<file path="config.mk">
export PLATFORM = ihp-sg13g2
export DESIGN_NAME = pieo_enq_fifo_tracker
export DESIGN_NICKNAME = d
export VERILOG_FILES = /design/src/rtl/pieo_enq_fifo_tracker.sv
export SDC_FILE = /design/constraint.sdc
export NUM_CORES = 1
export LEC_CHECK = 0
export BUFFER_PORTS_ARGS = -buffer_cell sg13g2_buf_2
export CAP_MARGIN = 5
export CORE_AREA = 20 20 83 86
export CTS_BUF_LIST = sg13g2_buf_8
export DETAILED_ROUTE_END_ITERATION = 16
export DIE_AREA = 0 0 103 106
export GPL_TIMING_DRIVEN = 0
export PLACE_DENSITY = 0.42
export SLEW_MARGIN = 40
export SYNTH_ARGS = -nofsm -noshare
export SYNTH_HDL_FRONTEND = slang
export SYNTH_SLANG_ARGS = --single-unit
export TNS_END_PERCENT = 20
</file>
<file path="constraint.sdc">
create_clock -name clk -period 0.8 [get_ports clk]
set_clock_uncertainty 0.05 [all_clocks]
set_input_delay 0.12 -clock clk [delete_from_list [all_inputs] [get_ports clk]]
set_output_delay 0.12 -clock clk [all_outputs]
set_load 0.01 [all_outputs]
</file>
<file path="src/rtl/pieo_enq_fifo_tracker.sv">
// pieo_enq_fifo_tracker: round-robin enqueue of non-empty, untracked FIFO IDs into a PIEO.
// Optional PIEO_ENQ_TRACKER_STATS_EN adds enq_count and spurious_end.
module pieo_enq_fifo_tracker #(
    parameter int NUM_QUEUES = 3,
    parameter int ID_LOG     = $clog2(NUM_QUEUES),
    parameter int RANK_LOG   = 1,
    parameter int TIME_LOG   = 1
) (
    input  logic                                  clk,
    input  logic                                  rst,
    input  logic                                  en_in,
    input  logic [NUM_QUEUES-1:0]                 fifo_tvalid,
    input  logic [NUM_QUEUES-1:0]                 post_deq_end,
    input  logic                                  pieo_ready,
    output logic                                  pieo_enq_trigger,
    output logic [ID_LOG+RANK_LOG+TIME_LOG-1:0]   pieo_enq_element,
    output logic                                  fifos_not_enq_flag,
    output logic [NUM_QUEUES-1:0]                 tracked
`ifdef PIEO_ENQ_TRACKER_STATS_EN
    ,
    output logic [15:0]                           enq_count,
    output logic                                  spurious_end
`endif
);
    localparam int W = ID_LOG + RANK_LOG + TIME_LOG;

    typedef enum logic {IDLE, HOLD} state_t;

    state_t                state, state_next;
    logic [ID_LOG-1:0]     rr_ptr, sel;
    logic [NUM_QUEUES-1:0] pending, set_vec, clr_vec;
    logic                  go;

    assign pending = fifo_tvalid & ~tracked;
    assign go      = (state == IDLE) & en_in & pieo_ready & (|pending);
    assign set_vec = go ? (NUM_QUEUES'(1) << sel) : '0;
    assign clr_vec = post_deq_end & tracked;

    // Scan downward so the lowest offset from rr_ptr is the last (winning) assignment.
    always_comb begin
        sel = '0;
        for (int k = NUM_QUEUES - 1; k >= 0; k--) begin
            int j;
            j = int'(rr_ptr) + k;
            j = (j >= NUM_QUEUES) ? j - NUM_QUEUES : j;
            if (pending[j]) sel = ID_LOG'(j);
        end
    end

    always_ff @(posedge clk or posedge rst) begin
        if (rst) state <= IDLE;
        else     state <= state_next;
    end

    always_comb begin
        state_next = (state == HOLD) ? IDLE : (go ? HOLD : IDLE);
    end

    always_comb begin
        fifos_not_enq_flag = (en_in & (|pending)) | (state == HOLD);
    end

    always_ff @(posedge clk or posedge rst) begin
        if (rst) begin
            rr_ptr           <= '0;
            tracked          <= '0;
            pieo_enq_trigger <= 1'b0;
            pieo_enq_element <= '0;
        end else begin
            tracked          <= (tracked & ~clr_vec) | set_vec;
            pieo_enq_trigger <= go;
            if (go) begin
                pieo_enq_element <= W'(sel);
                rr_ptr           <= (sel == ID_LOG'(NUM_QUEUES - 1)) ? '0 : sel + 1'b1;
            end
        end
    end

    assert property (@(posedge clk) disable iff (rst) (set_vec & clr_vec) == '0);

`ifdef PIEO_ENQ_TRACKER_STATS_EN
    always_ff @(posedge clk or posedge rst) begin
        if (rst) begin
            enq_count    <= '0;
            spurious_end <= 1'b0;
        end else begin
            if (go && enq_count != 16'hFFFF) enq_count <= enq_count + 16'd1;
            if (|(post_deq_end & ~tracked)) spurious_end <= 1'b1;
        end
    end
`endif
endmodule

</file>
==> flow_summary.toml, run 1 <==
[outcome]
status = "complete, but fails checks"
violations = "setup timing"

[clock_network]
clock_latency_ns = 0.12
cts_made_buffers = 3
cts_tree = "built"
postCtsHoldBufs = 0
clk_pin_slew_ns = 0.02
cts.sinks = 7
ctsLongestPathBuffers = 2
cts_root_buf = "buf_8"
htree_levels = 1

[yosys]
synth_compound_area_share_pct = 13.00
synth_comb_area_leader = "simple AND/OR/NAND/NOR gates"
syn_area_per_cell_um2 = 15.55
synth_warnings = 1
postSynthCellCount = 44
synth_seq_cells = 7
synth_cell_types = 18
synth.top_cells.by_area = "dfrbpq_1 50%, o21ai_1 8.0%, nor2b_1 5.3%"
seq_area_frac_synth_pct = 50.13
syn_area_um2 = 684.0
yosys.area_share.simple_pct = 23.08
synth_top_area_cell = "dfrbpq_1"
synth-xor-area-share_pct = 0
synth_mux_area_share_pct = 2.653
yosysTopAreaCellShare_pct = 50.13

[floorplan]
taps = 0
core-area_um2 = 3774
die_area_um2 = 10920
io_pins = 19
die_w_um = 103
die_y_um = 106
row_count = 16
start_util_pct = 18.13

[route]
wl_per_cell_um = 21.70
post-route-drc-count = 0
drt_iter0_drc = 28
viasPerCell = 4.562
ant_nets = 0
routed_wl_um = 1584
via_count = 333
first_pass_iters = 3

[timing]
hold-worst-slack_ns = 0.08890
hold_violations = 0
worst_pin_slew_ns = 0.2009
final_max_slew_viol_count = 0
rsz0062_at_grt = "true"
period_minus_slack_ns = 0.8957
post-route-period-util_pct = 112.0
relSlewSlack_pct = 91.99
max_freq_mhz = 1116
setup_viol = 6
setup_slack_ns = -0.09573
drv_fanout = 0

[power]
p_switching_uw = 233.3
power.internal_uw = 979.9
sw_frac_of_total_pct = 19.23
power_uw = 1213
ir_drop_uv = 9584
leakage_uw = 0.1770
combPwrFrac_pct = 19.4
pwr-share-clk_pct = 31.4
p_seq_share_pct = 49.2
powerDensity_nw_per_um2 = 1227

[cells_and_area]
fillers = 278
mostFrequentLayoutCells = "16 x buf_2, 11 x buf_1, 7 x inv_1, 6 x o21ai_1"
syn2layout_area_growth_pct = 44.56
seqCellArea_um2 = 348.4
multi_input_area_um2 = 268.5
diodes = 0
fin_nets = 84
final_util_pct = 26.20
final_common_cell = "buf_2"
drive_gt1_share_pct = 35.62

[worst_setup_path]
required_ns = 0.75
worstPathArrival_ns = 0.85
reg2reg_slack_ns = -0.1
criticalPathCategory = "register to register"
end_kind = "register"
slowest_stage = "dfrbpq_1"
cp_max_fo = 5
cp-start-kind = "register"
crit_chain = "nand3b_1 > inv_1 > and2_1 > buf_8 > mux2_1"
slowest_delay_ns = 0.18

[global_routing]
antenna_found_initial = 0
grt_pass1_vias = 375
grt_max_degree = 8
gr-total-overflow = 0
grt_pass1_wl_um = 2484
grt_usage_pct = 2.273

[placed_design]
hpwl_um = 1236
place_congestion = 0.4964
numPortBuffers = 16

[run]
cap_viol_max_count = 0

[min_path]
hp-class = "input pin to register"
[what timing repair did]
item,CTS,global route
setup buffers,8,0
pin swaps,3,0
resized for setup,3,0
endpoints found under the setup margin,5,7
[synthesized netlist by cell type]
cell type / n
tielo: 1
nor2b_2: 1
nor2b_1: 4
nand2b_2: 1
nor2_1: 1
inv_1: 6
dfrbpq_1: 7
nand4_1: 1
nand2_1: 2
buf_1: 3
a21oi_1: 1
mux2_1: 1
o21ai_1: 6
buf_4: 1
nand2b_1: 3
a21o_1: 2
and2_1: 1
nand3b_1: 2
[final timing paths]
| kind | startpoint | cells after the start | to |
|---|---|---|---|
| setup / recovery | pieo_enq_trigger | 5 | rr_ptr[0] |
| hold reg to reg | pieo_enq_element[1] | 2 | pieo_enq_element[1] |
| min in group asynchronous | rst | 2 | tracked[2] |
| hold / removal | post_deq_end[1] | 2 | tracked[1] |
| max in group asynchronous | rst | 2 | tracked[1] |
| setup reg to reg | pieo_enq_trigger | 5 | rr_ptr[0] |
[routing by layer]
metal   global-route usage, %  wire length [um]
Metal2                  5.425               865
Metal4                      0                 8
Metal3                  3.884               710
Metal5                      0                 0
[cell type report]
type / count / share of cell area (%)
clock buffers: 3 / 7.156
tie cells: 2 / 1.468
clock inverters: 1 / 0.5505
plain buffers: 4 / 4.587
flip-flops and latches: 7 / 35.23
multi-input cells: 26 / 27.16
repair buffers: 24 / 20.55
inverters: 6 / 3.303
[critical path: cells and delay by family (launching register included)]
family / cells / cell delay (ns)
mux: 1 / 0.15
buf+inv: 2 / 0.15
simple gates: 2 / 0.25
flops: 1 / 0.18
[power by group through the flow]
stage	combinational (uW)	sequential, uW	clock (uW)
floorplan	131	601	0
CTS	239	598	392
global route	265	605	416
finish	235	597	381
global placement	213	599	0
detailed placement	214	601	0
[registers in the layout (all words and copies together), names as in the netlist]
register and flops:
tracked 3, rr_ptr 2, pieo_enq_element 1, pieo_enq_trigger 1
[per-stage QoR]
step	setup TNS, ns	cell area, um2	std cells	worst slack (ns)
global placement	-0.3000	847.3	61	-0.1075
CTS	-0.3538	988.8	73	-0.09364
global route	-0.9412	988.8	73	-0.1736
finish	-0.3959	988.8	73	-0.09573
floorplan	-0.07540	702.2	45	-0.04888
detailed placement	-0.2923	847.3	61	-0.1119
[logic make-up after synthesis]
family / count (synthesis)
simple gates: 16
buf+inv: 10
compound gates: 9
flops: 7
mux: 1
other cells: 1
(Power assumes the default switching activity.)
==> run 2, diff against run 1 <==
- MAX_ROUTING_LAYER: not set -> Metal4
==> run 2 against run 1 <==
Compared with the run above:
- the run still ends with setup timing unresolved
- final area unchanged
- first-iteration DRC count fell by 68%
- clock power barely moved
- clock-buffer cell count did not move
- sequential power hardly changed
- sequential share of layout area stayed put
- wire length fell by 0.82%
- cell count unchanged
- critical path type unchanged
==> flow_summary.toml, run 2 (synthesis gave the netlist of run 1 again) <==
[timing]
hold-worst-slack_ns = 0.08866
drv_fanout = 0
period_minus_slack_ns = 0.8946
setup_viol = 6
max_freq_mhz = 1118
post-route-period-util_pct = 111.8
relSlewSlack_pct = 92.03
worst_pin_slew_ns = 0.1997
rsz0062_at_grt = "true"
setup_slack_ns = -0.09457
hold_violations = 0
final_max_slew_viol_count = 0

[cells_and_area]
drive_gt1_share_pct = 35.62
final_common_cell = "buf_2"
syn2layout_area_growth_pct = 44.56
fin_nets = 84
mostFrequentLayoutCells = "16 x buf_2, 11 x buf_1, 7 x inv_1, 6 x o21ai_1"
final_util_pct = 26.20
design_area_um2 = 988.8
largest-register = "tracked"
reg_top3 = "tracked: 3 flops, rr_ptr: 2 flops"
seqCellArea_um2 = 348.4
stdcell_count = 73
diodes = 0
multi_input_area_um2 = 268.5
fillers = 278
largest_register_ffs = 3

[placed_design]
dpl_cell_area_um2 = 847.3
dp.cells = 61
place_ws_ns = -0.1119
numPortBuffers = 16
place_congestion = 0.6118
hpwl_um = 1236

[route]
drt_iter0_drc = 9
routed_wl_um = 1571
ant_nets = 0
wl_per_cell_um = 21.52
viasPerCell = 4.616
first_pass_iters = 4
post-route-drc-count = 0
via_count = 337

[worst_setup_path]
worstPathArrival_ns = 0.85
criticalPathCategory = "register to register"
worstReg2RegStart = "pieo_enq_trigger"
slowest_delay_ns = 0.18
r2r-end = "rr_ptr[0]"
reg2reg_slack_ns = -0.09
end_kind = "register"
cp_max_fo = 5
cp-start-kind = "register"
ff2ff_path_depth = 5
crit_chain = "nand3b_1 > inv_1 > and2_1 > buf_8 > mux2_1"
slowest_stage = "dfrbpq_1"
crit_cells = 5
critPathBufInv = 2
crit_start = "pieo_enq_trigger"
required_ns = 0.75
cp_top_family = "simple AND/OR/NAND/NOR gates"

[global_routing]
antenna_found_initial = 0
grt_usage_pct = 3.181
gr-total-overflow = 0
grt_pass1_vias = 384
grt_max_degree = 8
grt_pass1_wl_um = 2469

[floorplan]
start_util_pct = 18.13
die_area_um2 = 10920
core-area_um2 = 3774
row_count = 16
die_w_um = 103
taps = 0
die_y_um = 106
io_pins = 19

[clock_network]
cts_made_buffers = 3
cts_tree = "built"
clock_latency_ns = 0.12
clk_pin_slew_ns = 0.02
postCtsHoldBufs = 0
ctsLongestPathBuffers = 2
htree_levels = 1
cts.sinks = 7
cts_root_buf = "buf_8"

[min_path]
hold_path_end = "tracked[1]"
min_path_cells = 2
worstHoldStart = "post_deq_end[1]"
hp-class = "input pin to register"

[outcome]
status = "complete, but fails checks"
violations = "setup timing"

[power]
ir_drop_uv = 9591
leakage_uw = 0.1770
powerDensity_nw_per_um2 = 1229

[run]
cap_viol_max_count = 0
## run 2: layout make-up
class / count / share of cell area (%)
Buffer: 4 / 4.587
Clock buffer: 3 / 7.156
Clock inverter: 1 / 0.5505
Inverter: 6 / 3.303
Multi-Input combinational cell: 26 / 27.16
Sequential cell: 7 / 35.23
Tie cell: 2 / 1.468
Timing Repair Buffer: 24 / 20.55
## run 2: worst max path at each step
stage / endpoint
after global placement: rr_ptr[0]
final: rr_ptr[0]
after floorplan: rr_ptr[0]
after detailed placement: rr_ptr[0]
after CTS: fifos_not_enq_flag
after global routing: rr_ptr[1]
## run 2: power by group
group	total, uW	switching (uW)	internal [uW]
clock	382	103	279
combinational	235	105	131
sequential	598	26.9	571
## run 2: layer usage
| metal | up-vias | wire length [um] | global-route usage [%] |
|---|---|---|---|
| Metal1 | 199 | - | - |
| Metal2 | 136 | 851 | 5.379 |
| Metal3 | 2 | 711 | 3.884 |
| Metal4 | 0 | 8 | 0 |
| Metal5 | - | 0 | - |
## run 2: what timing repair did
item | in CTS | in global routing
setup buffers | 8 | 0
gates resized for setup | 3 | 0
endpoints found under the setup margin | 5 | 7
pin swaps | 3 | 0
cloned | 0 | 0
## run 2: metrics by stage
step	TNS [ns]	power (uW)
CTS	-0.3538	1229
floorplan	-0.07540	732.6
global route	-0.9400	1286
detailed placement	-0.2923	814.7
global placement	-0.3000	812.4
finish	-0.3943	1215
